$ cat config.mk
export PLATFORM = ihp-sg13g2
export DESIGN_NAME = register_stack_flat
export DESIGN_NICKNAME = d
export VERILOG_FILES = /design/src/rtl/register_stack_if.sv /design/src/rtl/register_stack.sv /design/src/flat_wrapper.sv
export SDC_FILE = /design/constraint.sdc
export NUM_CORES = 1
export LEC_CHECK = 0
export ABC_AREA = 1
export BUFFER_PORTS_ARGS = -buffer_cell sg13g2_buf_2
export CAP_MARGIN = 20
export CELL_PAD_IN_SITES_DETAIL_PLACEMENT = 1
export CELL_PAD_IN_SITES_GLOBAL_PLACEMENT = 2
export CORE_ASPECT_RATIO = 1.5
export CORE_UTILIZATION = 38
export DETAILED_ROUTE_END_ITERATION = 6
export PLACE_DENSITY_LB_ADDON = 0.1
export SLEW_MARGIN = 20
export SYNTH_ARGS = -nofsm -noshare
export SYNTH_HDL_FRONTEND = slang
export SYNTH_SLANG_ARGS = --single-unit
$ cat constraint.sdc
create_clock -name clk -period 1.6 [get_ports clk]
set_input_delay 0.08 -clock clk [delete_from_list [all_inputs] [get_ports clk]]
set_output_delay 0.08 -clock clk [all_outputs]
set_load 0.03 [all_outputs]
$ cat src/rtl/register_stack_if.sv
// Bus-side view of the register stack: command/data inputs and status outputs.
// The master drives commands and data; the slave (the stack) drives the status.
interface register_stack_if #(
    parameter int WIDTH = 8,
    parameter int DEPTH = 4
);
    localparam int CW = $clog2(DEPTH + 1);

    logic             i_push;
    logic             i_pop;
    logic             i_load_enable;
    logic [WIDTH-1:0] i_data;
    logic [WIDTH-1:0] o_top;
    logic [CW-1:0]    o_count;
    logic             o_empty;
    logic             o_full;
    logic             o_overflow;
    logic             o_underflow;

    modport master (
        output i_push, i_pop, i_load_enable, i_data,
        input  o_top, o_count, o_empty, o_full, o_overflow, o_underflow
    );

    modport slave (
        input  i_push, i_pop, i_load_enable, i_data,
        output o_top, o_count, o_empty, o_full, o_overflow, o_underflow
    );
endinterface

$ cat src/rtl/register_stack.sv
// LIFO register stack with push, pop, replace-top and overwrite-top commands,
// a registered top-of-stack copy, occupancy status and sticky error flags.
module register_stack #(
    parameter int WIDTH = 8,
    parameter int DEPTH = 4
) (
    input  logic             clk,
    input  logic             rst,
    input  logic             clk_en,
    register_stack_if.slave  bus
);
    localparam int CW = $clog2(DEPTH + 1);
    localparam int AW = $clog2(DEPTH);
    localparam logic [CW-1:0] FULL_COUNT = CW'(DEPTH);

    logic [WIDTH-1:0] entries [DEPTH];
    logic [CW-1:0]    count;
    logic [WIDTH-1:0] top_q;
    logic             overflow;
    logic             underflow;

    logic [CW-1:0]    next_count;
    logic [WIDTH-1:0] next_top;
    logic             wr_en;
    logic [AW-1:0]    wr_idx;
    logic             set_overflow;
    logic             set_underflow;

    // Indices wrap modulo 2**AW, which stays exact for every count in 0..DEPTH
    // where the index is actually used.
    logic [AW-1:0]    push_idx;
    logic [AW-1:0]    top_idx;
    logic [AW-1:0]    below_idx;

    assign push_idx  = count[AW-1:0];
    assign top_idx   = count[AW-1:0] - AW'(1);
    assign below_idx = count[AW-1:0] - AW'(2);

    always_comb begin
        next_count    = count;
        next_top      = top_q;
        wr_en         = 1'b0;
        wr_idx        = push_idx;
        set_overflow  = 1'b0;
        set_underflow = 1'b0;

        if (clk_en) begin
            if (bus.i_push && bus.i_pop && (count != '0)) begin
                wr_en    = 1'b1;
                wr_idx   = top_idx;
                next_top = bus.i_data;
            end else if (bus.i_push) begin
                if (count != FULL_COUNT) begin
                    wr_en      = 1'b1;
                    wr_idx     = push_idx;
                    next_count = count + CW'(1);
                    next_top   = bus.i_data;
                end else begin
                    set_overflow = 1'b1;
                end
            end else if (bus.i_pop) begin
                if (count != '0) begin
                    next_count = count - CW'(1);
                    next_top   = (count > CW'(1)) ? entries[below_idx] : '0;
                end else begin
                    set_underflow = 1'b1;
                end
            end else if (bus.i_load_enable && (count != '0)) begin
                wr_en    = 1'b1;
                wr_idx   = top_idx;
                next_top = bus.i_data;
            end
        end
    end

    always_ff @(posedge clk) begin
        if (rst) begin
            for (int i = 0; i < DEPTH; i++) begin
                entries[i] <= '0;
            end
            count     <= '0;
            top_q     <= '0;
            overflow  <= 1'b0;
            underflow <= 1'b0;
        end else begin
            if (wr_en) begin
                entries[wr_idx] <= bus.i_data;
            end
            count     <= next_count;
            top_q     <= next_top;
            overflow  <= overflow | set_overflow;
            underflow <= underflow | set_underflow;
        end
    end

    assign bus.o_top       = top_q;
    assign bus.o_count     = count;
    assign bus.o_empty     = (count == '0);
    assign bus.o_full      = (count == FULL_COUNT);
    assign bus.o_overflow  = overflow;
    assign bus.o_underflow = underflow;
endmodule

$ cat src/flat_wrapper.sv
// flat-port wrapper written by rule: the top's interface ports become plain ports
module register_stack_flat 
#(
    parameter int WIDTH = 8,
    parameter int DEPTH = 4
)
  (clk, rst, clk_en, bus_i_push, bus_i_pop, bus_i_load_enable, bus_i_data, bus_o_top, bus_o_count, bus_o_empty, bus_o_full, bus_o_overflow, bus_o_underflow);
  register_stack_if #(.WIDTH(WIDTH), .DEPTH(DEPTH)) bus_i ();
  input  logic clk;
  input  logic rst;
  input  logic clk_en;
  input wire logic [$bits(bus_i.i_push)-1:0] bus_i_push;
  input wire logic [$bits(bus_i.i_pop)-1:0] bus_i_pop;
  input wire logic [$bits(bus_i.i_load_enable)-1:0] bus_i_load_enable;
  input wire logic [$bits(bus_i.i_data)-1:0] bus_i_data;
  output wire logic [$bits(bus_i.o_top)-1:0] bus_o_top;
  output wire logic [$bits(bus_i.o_count)-1:0] bus_o_count;
  output wire logic [$bits(bus_i.o_empty)-1:0] bus_o_empty;
  output wire logic [$bits(bus_i.o_full)-1:0] bus_o_full;
  output wire logic [$bits(bus_i.o_overflow)-1:0] bus_o_overflow;
  output wire logic [$bits(bus_i.o_underflow)-1:0] bus_o_underflow;
  assign bus_i.i_push = bus_i_push;
  assign bus_i.i_pop = bus_i_pop;
  assign bus_i.i_load_enable = bus_i_load_enable;
  assign bus_i.i_data = bus_i_data;
  assign bus_o_top = bus_i.o_top;
  assign bus_o_count = bus_i.o_count;
  assign bus_o_empty = bus_i.o_empty;
  assign bus_o_full = bus_i.o_full;
  assign bus_o_overflow = bus_i.o_overflow;
  assign bus_o_underflow = bus_i.o_underflow;
  register_stack #(.WIDTH(WIDTH), .DEPTH(DEPTH)) u_core (.clk(clk), .rst(rst), .clk_en(clk_en), .bus(bus_i));
endmodule
==> results of run 1 <==
## worst max-delay path: stages (launching register included)
cell and delay [ns]:
dfrbpq_1 0.30, nor2_2 0.13, a21oi_2 0.12, nand2_2 0.12, nand2_2 0.05, nand2_2 0.13
nor2_2 0.09, buf_1 0.19, nand3_1 0.10, nand2_1 0.06
## how the worst max path moves through the flow
stage | from | endpoint | slack, ns | depth (start not counted)
after CTS | u_core.bus.o_count[0]$_SDFFE_PP0P_ | u_core.entries[3][5]$_DFFE_PP_ | 0.11 | 9
after global placement | u_core.bus.o_count[0]$_SDFFE_PP0P_ | u_core.entries[3][5]$_DFFE_PP_ | 0.15 | 9
after global routing | u_core.bus.o_count[0]$_SDFFE_PP0P_ | u_core.entries[3][3]$_DFFE_PP_ | 0.01 | 9
after detailed placement | u_core.bus.o_count[0]$_SDFFE_PP0P_ | u_core.entries[3][2]$_DFFE_PP_ | 0.14 | 9
final | u_core.bus.o_count[0]$_SDFFE_PP0P_ | u_core.entries[1][2]$_SDFFCE_PN0P_ | 0.16 | 9
after floorplan | u_core.bus.o_count[0]$_SDFFE_PP0P_ | u_core.bus.o_top[3]$_SDFFE_PP0P_ | 0.27 | 10
## state kept, by name, indices dropped and copies added, names as in the netlist
name / count
u_core.bus.o_count: 3
u_core.entries: 32
u_core.bus.o_underflow: 1
u_core.bus.o_top: 8
u_core.bus.o_overflow: 1
## area by class of cell
| class | instances | area, sq um | area share, % |
|---|---|---|---|
| Sequential cell | 45 | 2200 | 41.7 |
| Multi-Input combinational cell | 229 | 2020 | 38.2 |
| Timing Repair Buffer | 56 | 468 | 8.86 |
| Tie cell | 45 | 327 | 6.18 |
| Clock buffer | 9 | 131 | 2.47 |
| Inverter | 21 | 122 | 2.30 |
| Clock inverter | 3 | 16.3 | 0.309 |
## where the power goes
part           internal, mW  switching, mW
registers              1.61         0.0310
clock network         0.213          0.265
logic                 0.130          0.299
total                  1.95          0.595
## per-layer routing
| metal | up-vias | GRT usage [%] | wire length (um) |
|---|---|---|---|
| Metal5 | - | 0 | 0 |
| Metal4 | 0 | 0.477 | 250 |
| Metal3 | 39 | 10.4 | 4290 |
| Metal2 | 1083 | 18.8 | 5860 |
| Metal1 | 1243 | - | - |
## cell usage after synthesis
master / n / share of area (%)
a21oi_1: 23 / 4.6
a21oi_2: 2 / 0.63
a22oi_1: 8 / 1.9
and3_1: 1 / 0.28
buf_1: 8 / 1.3
buf_16: 1 / 0.99
buf_2: 5 / 0.99
buf_4: 2 / 0.63
buf_8: 2 / 1.0
dfrbpq_1: 45 / 48
inv_1: 19 / 2.3
inv_2: 1 / 0.16
inv_4: 1 / 0.24
nand2_1: 55 / 8.7
nand2_2: 6 / 1.4
nand2b_1: 2 / 0.40
nand3_1: 64 / 13
nor2_1: 15 / 2.4
nor2_2: 5 / 1.2
nor2b_1: 9 / 1.8
nor3_1: 1 / 0.20
nor3_2: 1 / 0.36
o21ai_1: 35 / 6.9
tiehi: 1 / 0.16
xnor2_1: 2 / 0.63
## cell families (layout without fill, tap and decap cells)
group / count (synthesis) / in the layout / synth area share [%]
simple gates: 159 / 159 / 29.4
compound gates: 68 / 68 / 14.0
flops: 45 / 45 / 48.2
buf+inv: 39 / 89 / 7.57
xor+xnor: 2 / 2 / 0.634
other cells: 1 / 45 / 0.159
## metrics by stage
step	power, mW	hold slack (ns)	instance area [sq um]	std cells	utilization (%)
after floorplan	1.96	0.136	4900	358	-
after global placement	2.09	0.272	5130	396	43.4
after detailed placement	2.09	0.282	5130	396	43.4
after CTS	2.56	0.0286	5280	408	44.7
after global routing	2.66	0.0246	5290	408	44.7
final	2.55	0.0327	5290	408	44.7
## timing repair
| action | 4_1_cts | 5_1_grt |
|---|---|---|
| endpoints found under the setup margin | 0 | 23 |
| setup buffers | 0 | 1 |
| resized for setup | 0 | 1 |
| hold buffers | 0 | 0 |
==> impl_metrics.csv, run 1 <==
group,metric,value,unit
setup_path,crit_arrival,1.56,ns
setup_path,cp_max_fo,8,
pwr,leakagePower,382,nW
cts,clk_pin_slew,0.05,ns
route,route.antenna.remaining_nets,0,
cells_and_area,n_antenna_cell,0,
sta,hold_viol,0,
die,rows,35,
sta,slew_violations,0,
die,die-area,0.0211,sq mm
sta,min_period_over_period,89.8,%
setup_path,critPathRequiredTime,1.72,ns
placement,io_buffers,28,
synth,syn_area,0.00458,sq mm
route,vias_per_cell,5.80,
sta,drv_fanout,0,
sta,setup_tns,0,ns
cts,clock-sinks,45,
cells_and_area,mostFrequentLayoutCell,"nand3_1",
cts,numCtsBuffers,9,
setup_path,r2r_start,"u_core.bus.o_count[0]$_SDFFE_PP0P_",
cells_and_area,syn_to_final_growth,15.5,%
route,wl_per_cell,25.5,um
sta,max_freq,696,MHz
setup_path,r2r-end,"u_core.entries[1][2]$_SDFFCE_PN0P_",
global_routing,antenna_found_initial,0,
cells_and_area,fill_cells,905,
outcome,status,"finished, final reports clean",
cts,cts_tree,"done",
cells_and_area,final_cell_mix,"nand3_1 (64), nand2_1 (55), dfrbpq_1 (45), tiehi (45), o21ai_1 (35)",
setup_path,start_kind,"flop",
global_routing,grt_pass1_wl,16300,um
pwr,powerDensity,482,mW/mm^2
synth,yosys_warnings,1,
die,dieWidth,125,um
cts,cts_root_buffer,"buf_4",
synth,synthDistinctLibCells,25,
cts,ctsLongestPathBuffers,2,
placement,dpl.hpwl,8010,um
die,well_tap_count,0,
die,ioPinCount,29,
cts,clk_latency,0.24,ns
placement,post-place-ws,0.138,ns
synth,synthCells,314,
route,dr.pass1.iters,4,
setup_path,r2r_cells,9,
job,maxCapViolations,0,
sta,finalSetupViolations,0,
setup_path,critPathCaptureType,"flop",
sta,worstMarginPinSlew,0.383,ns
global_routing,grtUsageTotal,7.13,%
route,wl,10400,um
global_routing,overflow,0,
global_routing,grt_max_degree,9,
route,first_iter_violations,133,
setup_path,r2r_setup_slack,0.16,ns
cells_and_area,nets,421,
min_path,hold_end,"u_core.bus.o_count[0]$_SDFFE_PP0P_",
die,initial_utilization,38.7,%
min_path,hold_start,"rst",
setup_path,critical_path_class,"flop to flop",
sta,fin_skew,0.00789,ns
sta,grt_setup_unrepaired,"no",
pwr,ir_drop,5.09,mV
min_path,hold_depth,2,
synth,syn_area_per_cell,14.6,sq um
route,vias,2365,
cts,htreeDepth,3,
placement,gp_congestion,0.464,
sta,setup_ws,0.163,ns
sta,fin_crit,1.44,ns
synth,ys_seq_elements,45,
die,core-area,0.0118,sq mm
min_path,min_path_type,"primary input to flop",
die,die_h,169,um
route,drc,0,
global_routing,grt_pass1_vias,2489,
cells_and_area,drive_above_1_share,13.7,%
sta,slew_headroom,84.7,%
synth,ys_seq_area_share,48.2,%
No activity file was read; power rests on OpenSTA's default activity.
==> inputs of run 2 (changes only) <==
- ABC_AREA: 1 -> unset
- CORE_UTILIZATION: 38 -> 40
==> impl_metrics.csv, run 2 <==
group,metric,value,unit
outcome,status,"finished, final reports clean",
route,first_iter_violations,79,
sta,fin_crit,1.30,ns
cts,cts_resized,0,
setup_path,critPathRequiredTime,1.69,ns
cts,clock-sinks,45,
sta,drv_fanout,0,
global_routing,grtUsageTotal,6.54,%
synth,synth.area.top_cells,"dfrbpq_1 (47%), mux2_1 (13%), nor2b_1 (8.6%), mux4_1 (6.5%), nor4_1 (2.6%)",
sta,slew_headroom,85.7,%
cells_and_area,drive_above_1_share,12.2,%
placement,gp_congestion,0.476,
die,die-area,0.0206,sq mm
pwr,powerDensity,421,mW/mm^2
route,vias_per_cell,5.86,
sta,min_period_over_period,81.0,%
cells_and_area,largest_reg_flops,32,
global_routing,grt_pass1_wl,14800,um
setup_path,start_kind,"flop",
setup_path,path_buf_inv,2,
job,maxCapViolations,0,
sta,finalSetupViolations,0,
pwr,ir_drop,2.68,mV
synth,ys_seq_elements,45,
cts,clk_latency,0.23,ns
cells_and_area,seq_area,0.00220,sq mm
min_path,hold_start,"bus_i_data[0]",
synth,syn_area_per_cell,18.9,sq um
global_routing,overflow,0,
cts,ctsLongestPathBuffers,2,
die,rows,34,
cells_and_area,nets,350,
cts,numCtsBuffers,9,
cells_and_area,multiInputGateArea,0.00215,sq mm
setup_path,crit_slowest_cell,"buf_1",
route,wl_per_cell,27.7,um
cells_and_area,n_antenna_cell,0,
synth,yosys.area.top_type_share,47.3,%
route,wl,9320,um
synth,synthDistinctLibCells,29,
die,die_h,167,um
placement,dpl.hpwl,7000,um
sta,hold_viol,0,
die,initial_utilization,41.3,%
cts,cts_root_buffer,"buf_4",
cells_and_area,largest_register,"u_core.entries",
min_path,hold_end,"u_core.entries[0][0]$_SDFFCE_PN0P_",
setup_path,cp_max_fo,8,
sta,grt_setup_unrepaired,"no",
synth,synthTopCellsByCount,"dfrbpq_1 (45), nor2b_1 (44), mux2_1 (33), inv_1 (14), nand3_1 (12)",
setup_path,crit_family,"buffers and inverters",
setup_path,crit_arrival,1.38,ns
setup_path,r2r-end,"u_core.bus.o_top[1]$_SDFFE_PP0P_",
setup_path,r2r_setup_slack,0.30,ns
sta,fin_skew,0.00858,ns
placement,io_buffers,28,
synth,synthCells,247,
synth,yosys_warnings,1,
cells_and_area,fill_cells,787,
setup_path,slowest_delay,0.31,ns
min_path,min_path_type,"primary input to flop",
route,dr.pass1.iters,4,
min_path,hold_depth,2,
cts,clk_pin_slew,0.05,ns
sta,setup_tns,0,ns
synth,post-synth-top-count-cell,"dfrbpq_1",
die,dieWidth,123,um
sta,slew_violations,0,
synth,synth_ff_type,"dfrbpq_1",
cts,cts_tree,"done",
die,ioPinCount,29,
setup_path,r2r_cells,5,
route,route.antenna.remaining_nets,0,
route,drc,0,
setup_path,critPathCaptureType,"flop",
synth,syn_area,0.00466,sq mm
global_routing,grt_max_degree,9,
route,vias,1975,
cts,cts_post_setup_buffers_inserted,0,
global_routing,antenna_found_initial,0,
cts,htreeDepth,3,
setup_path,crit_chain,"buf_2, buf_1, mux4_1, nand3_1, a221oi_1",
cells_and_area,final_cell_mix,"dfrbpq_1 (45), tiehi (45), nor2b_1 (44)",
sta,max_freq,772,MHz
pwr,leakagePower,357,nW
setup_path,critical_path_class,"flop to flop",
synth,synth_top_area_cell,"dfrbpq_1",
cells_and_area,syn_to_final_growth,14.8,%
die,well_tap_count,0,
cells_and_area,fin_cells,337,
sta,worstMarginPinSlew,0.359,ns
placement,place_inst,325,
cts,holdBufCountCts,0,
setup_path,r2r_start,"u_core.bus.o_count[0]$_SDFFE_PP0P_",
synth,ys_seq_area_share,47.3,%
global_routing,grt_pass1_vias,2157,
die,core-area,0.0113,sq mm
-- run 2: cell count changes after synthesis, moves of 11 or more --
| cell | change |
|---|---|
| a21oi_1 | -17 |
| nor2b_1 | +35 |
| nand3_1 | -52 |
| o21ai_1 | -27 |
| nor4_1 | +11 |
| nand2_1 | -52 |
| mux2_1 | +33 |
-- run 2: how the worst max path moves through the flow --
stage / startpoint / end / slack (ns) / cells past startpoint
5_1_grt: u_core.bus.o_count[0]$_SDFFE_PP0P_ / u_core.bus.o_top[1]$_SDFFE_PP0P_ / 0.20 / 5
3_3_place_gp: clk_en / u_core.entries[2][1]$_SDFFCE_PN0P_ / 0.34 / 7
4_1_cts: u_core.bus.o_count[0]$_SDFFE_PP0P_ / u_core.bus.o_top[1]$_SDFFE_PP0P_ / 0.29 / 5
3_5_place_dp: u_core.bus.o_count[0]$_SDFFE_PP0P_ / u_core.bus.o_top[1]$_SDFFE_PP0P_ / 0.32 / 5
6_report: u_core.bus.o_count[0]$_SDFFE_PP0P_ / u_core.bus.o_top[1]$_SDFFE_PP0P_ / 0.30 / 5
2_1_floorplan: u_core.bus.o_count[0]$_SDFFE_PP0P_ / u_core.bus.o_underflow$_SDFF_PP0_ / 0.29 / 5
-- run 2: kinds of logic after synthesis --
group / after synthesis / synth area share, %
xor gates and xnor gates: 1 / 0.312
and+or+nand+nor: 99 / 20.2
AOI/OAI and AO/OA: 26 / 6.19
other: 1 / 0.156
DFF: 45 / 47.3
buffers and inverters: 34 / 6.43
muxes: 41 / 19.4
-- run 2: layout make-up --
type | count | share of cell area (%)
Inverter | 14 | 1.42
Multi-Input combinational cell | 167 | 40.2
Timing Repair Buffer | 54 | 8.34
Clock inverter | 3 | 0.305
Tie cell | 45 | 6.11
Sequential cell | 45 | 41.2
Clock buffer | 9 | 2.44
-- run 2: power breakdown --
group / internal, mW / switching, mW / total, mW
sequential: 1.56 / 0.0116 / 1.57
clock: 0.213 / 0.262 / 0.475
combinational: 0.0867 / 0.119 / 0.206
total: 1.86 / 0.393 / 2.25
-- run 2: per-stage QoR --
step	area [sq um]	util, %	hold WS (ns)	power, mW	setup slack (ns)
after global placement	5200	46.1	0.284	1.80	0.336
after detailed placement	5200	46.1	0.291	1.80	0.317
final	5350	47.4	0.0595	2.25	0.305
after CTS	5350	47.4	0.0497	2.27	0.292
after floorplan	4980	-	0.194	1.74	0.291
after global routing	5350	47.4	0.0361	2.34	0.204
-- run 2: worst register-to-register path: cells and delay by family, from the launching register on --
family | cells | stage delay (ns)
multiplexers | 1 | 0.25
flip-flops | 1 | 0.23
AO/OA/AOI/OAI | 1 | 0.13
buffers and inverters | 2 | 0.44
AND/OR/NAND/NOR | 1 | 0.09
-- run 2: layer usage --
layer | vias to the layer above | global-route usage [%] | wire length (um)
Metal5 | - | 0 | 0
Metal4 | 0 | 0.340 | 121
Metal3 | 14 | 10.1 | 4130
Metal2 | 914 | 16.6 | 5070
Metal1 | 1047 | - | -
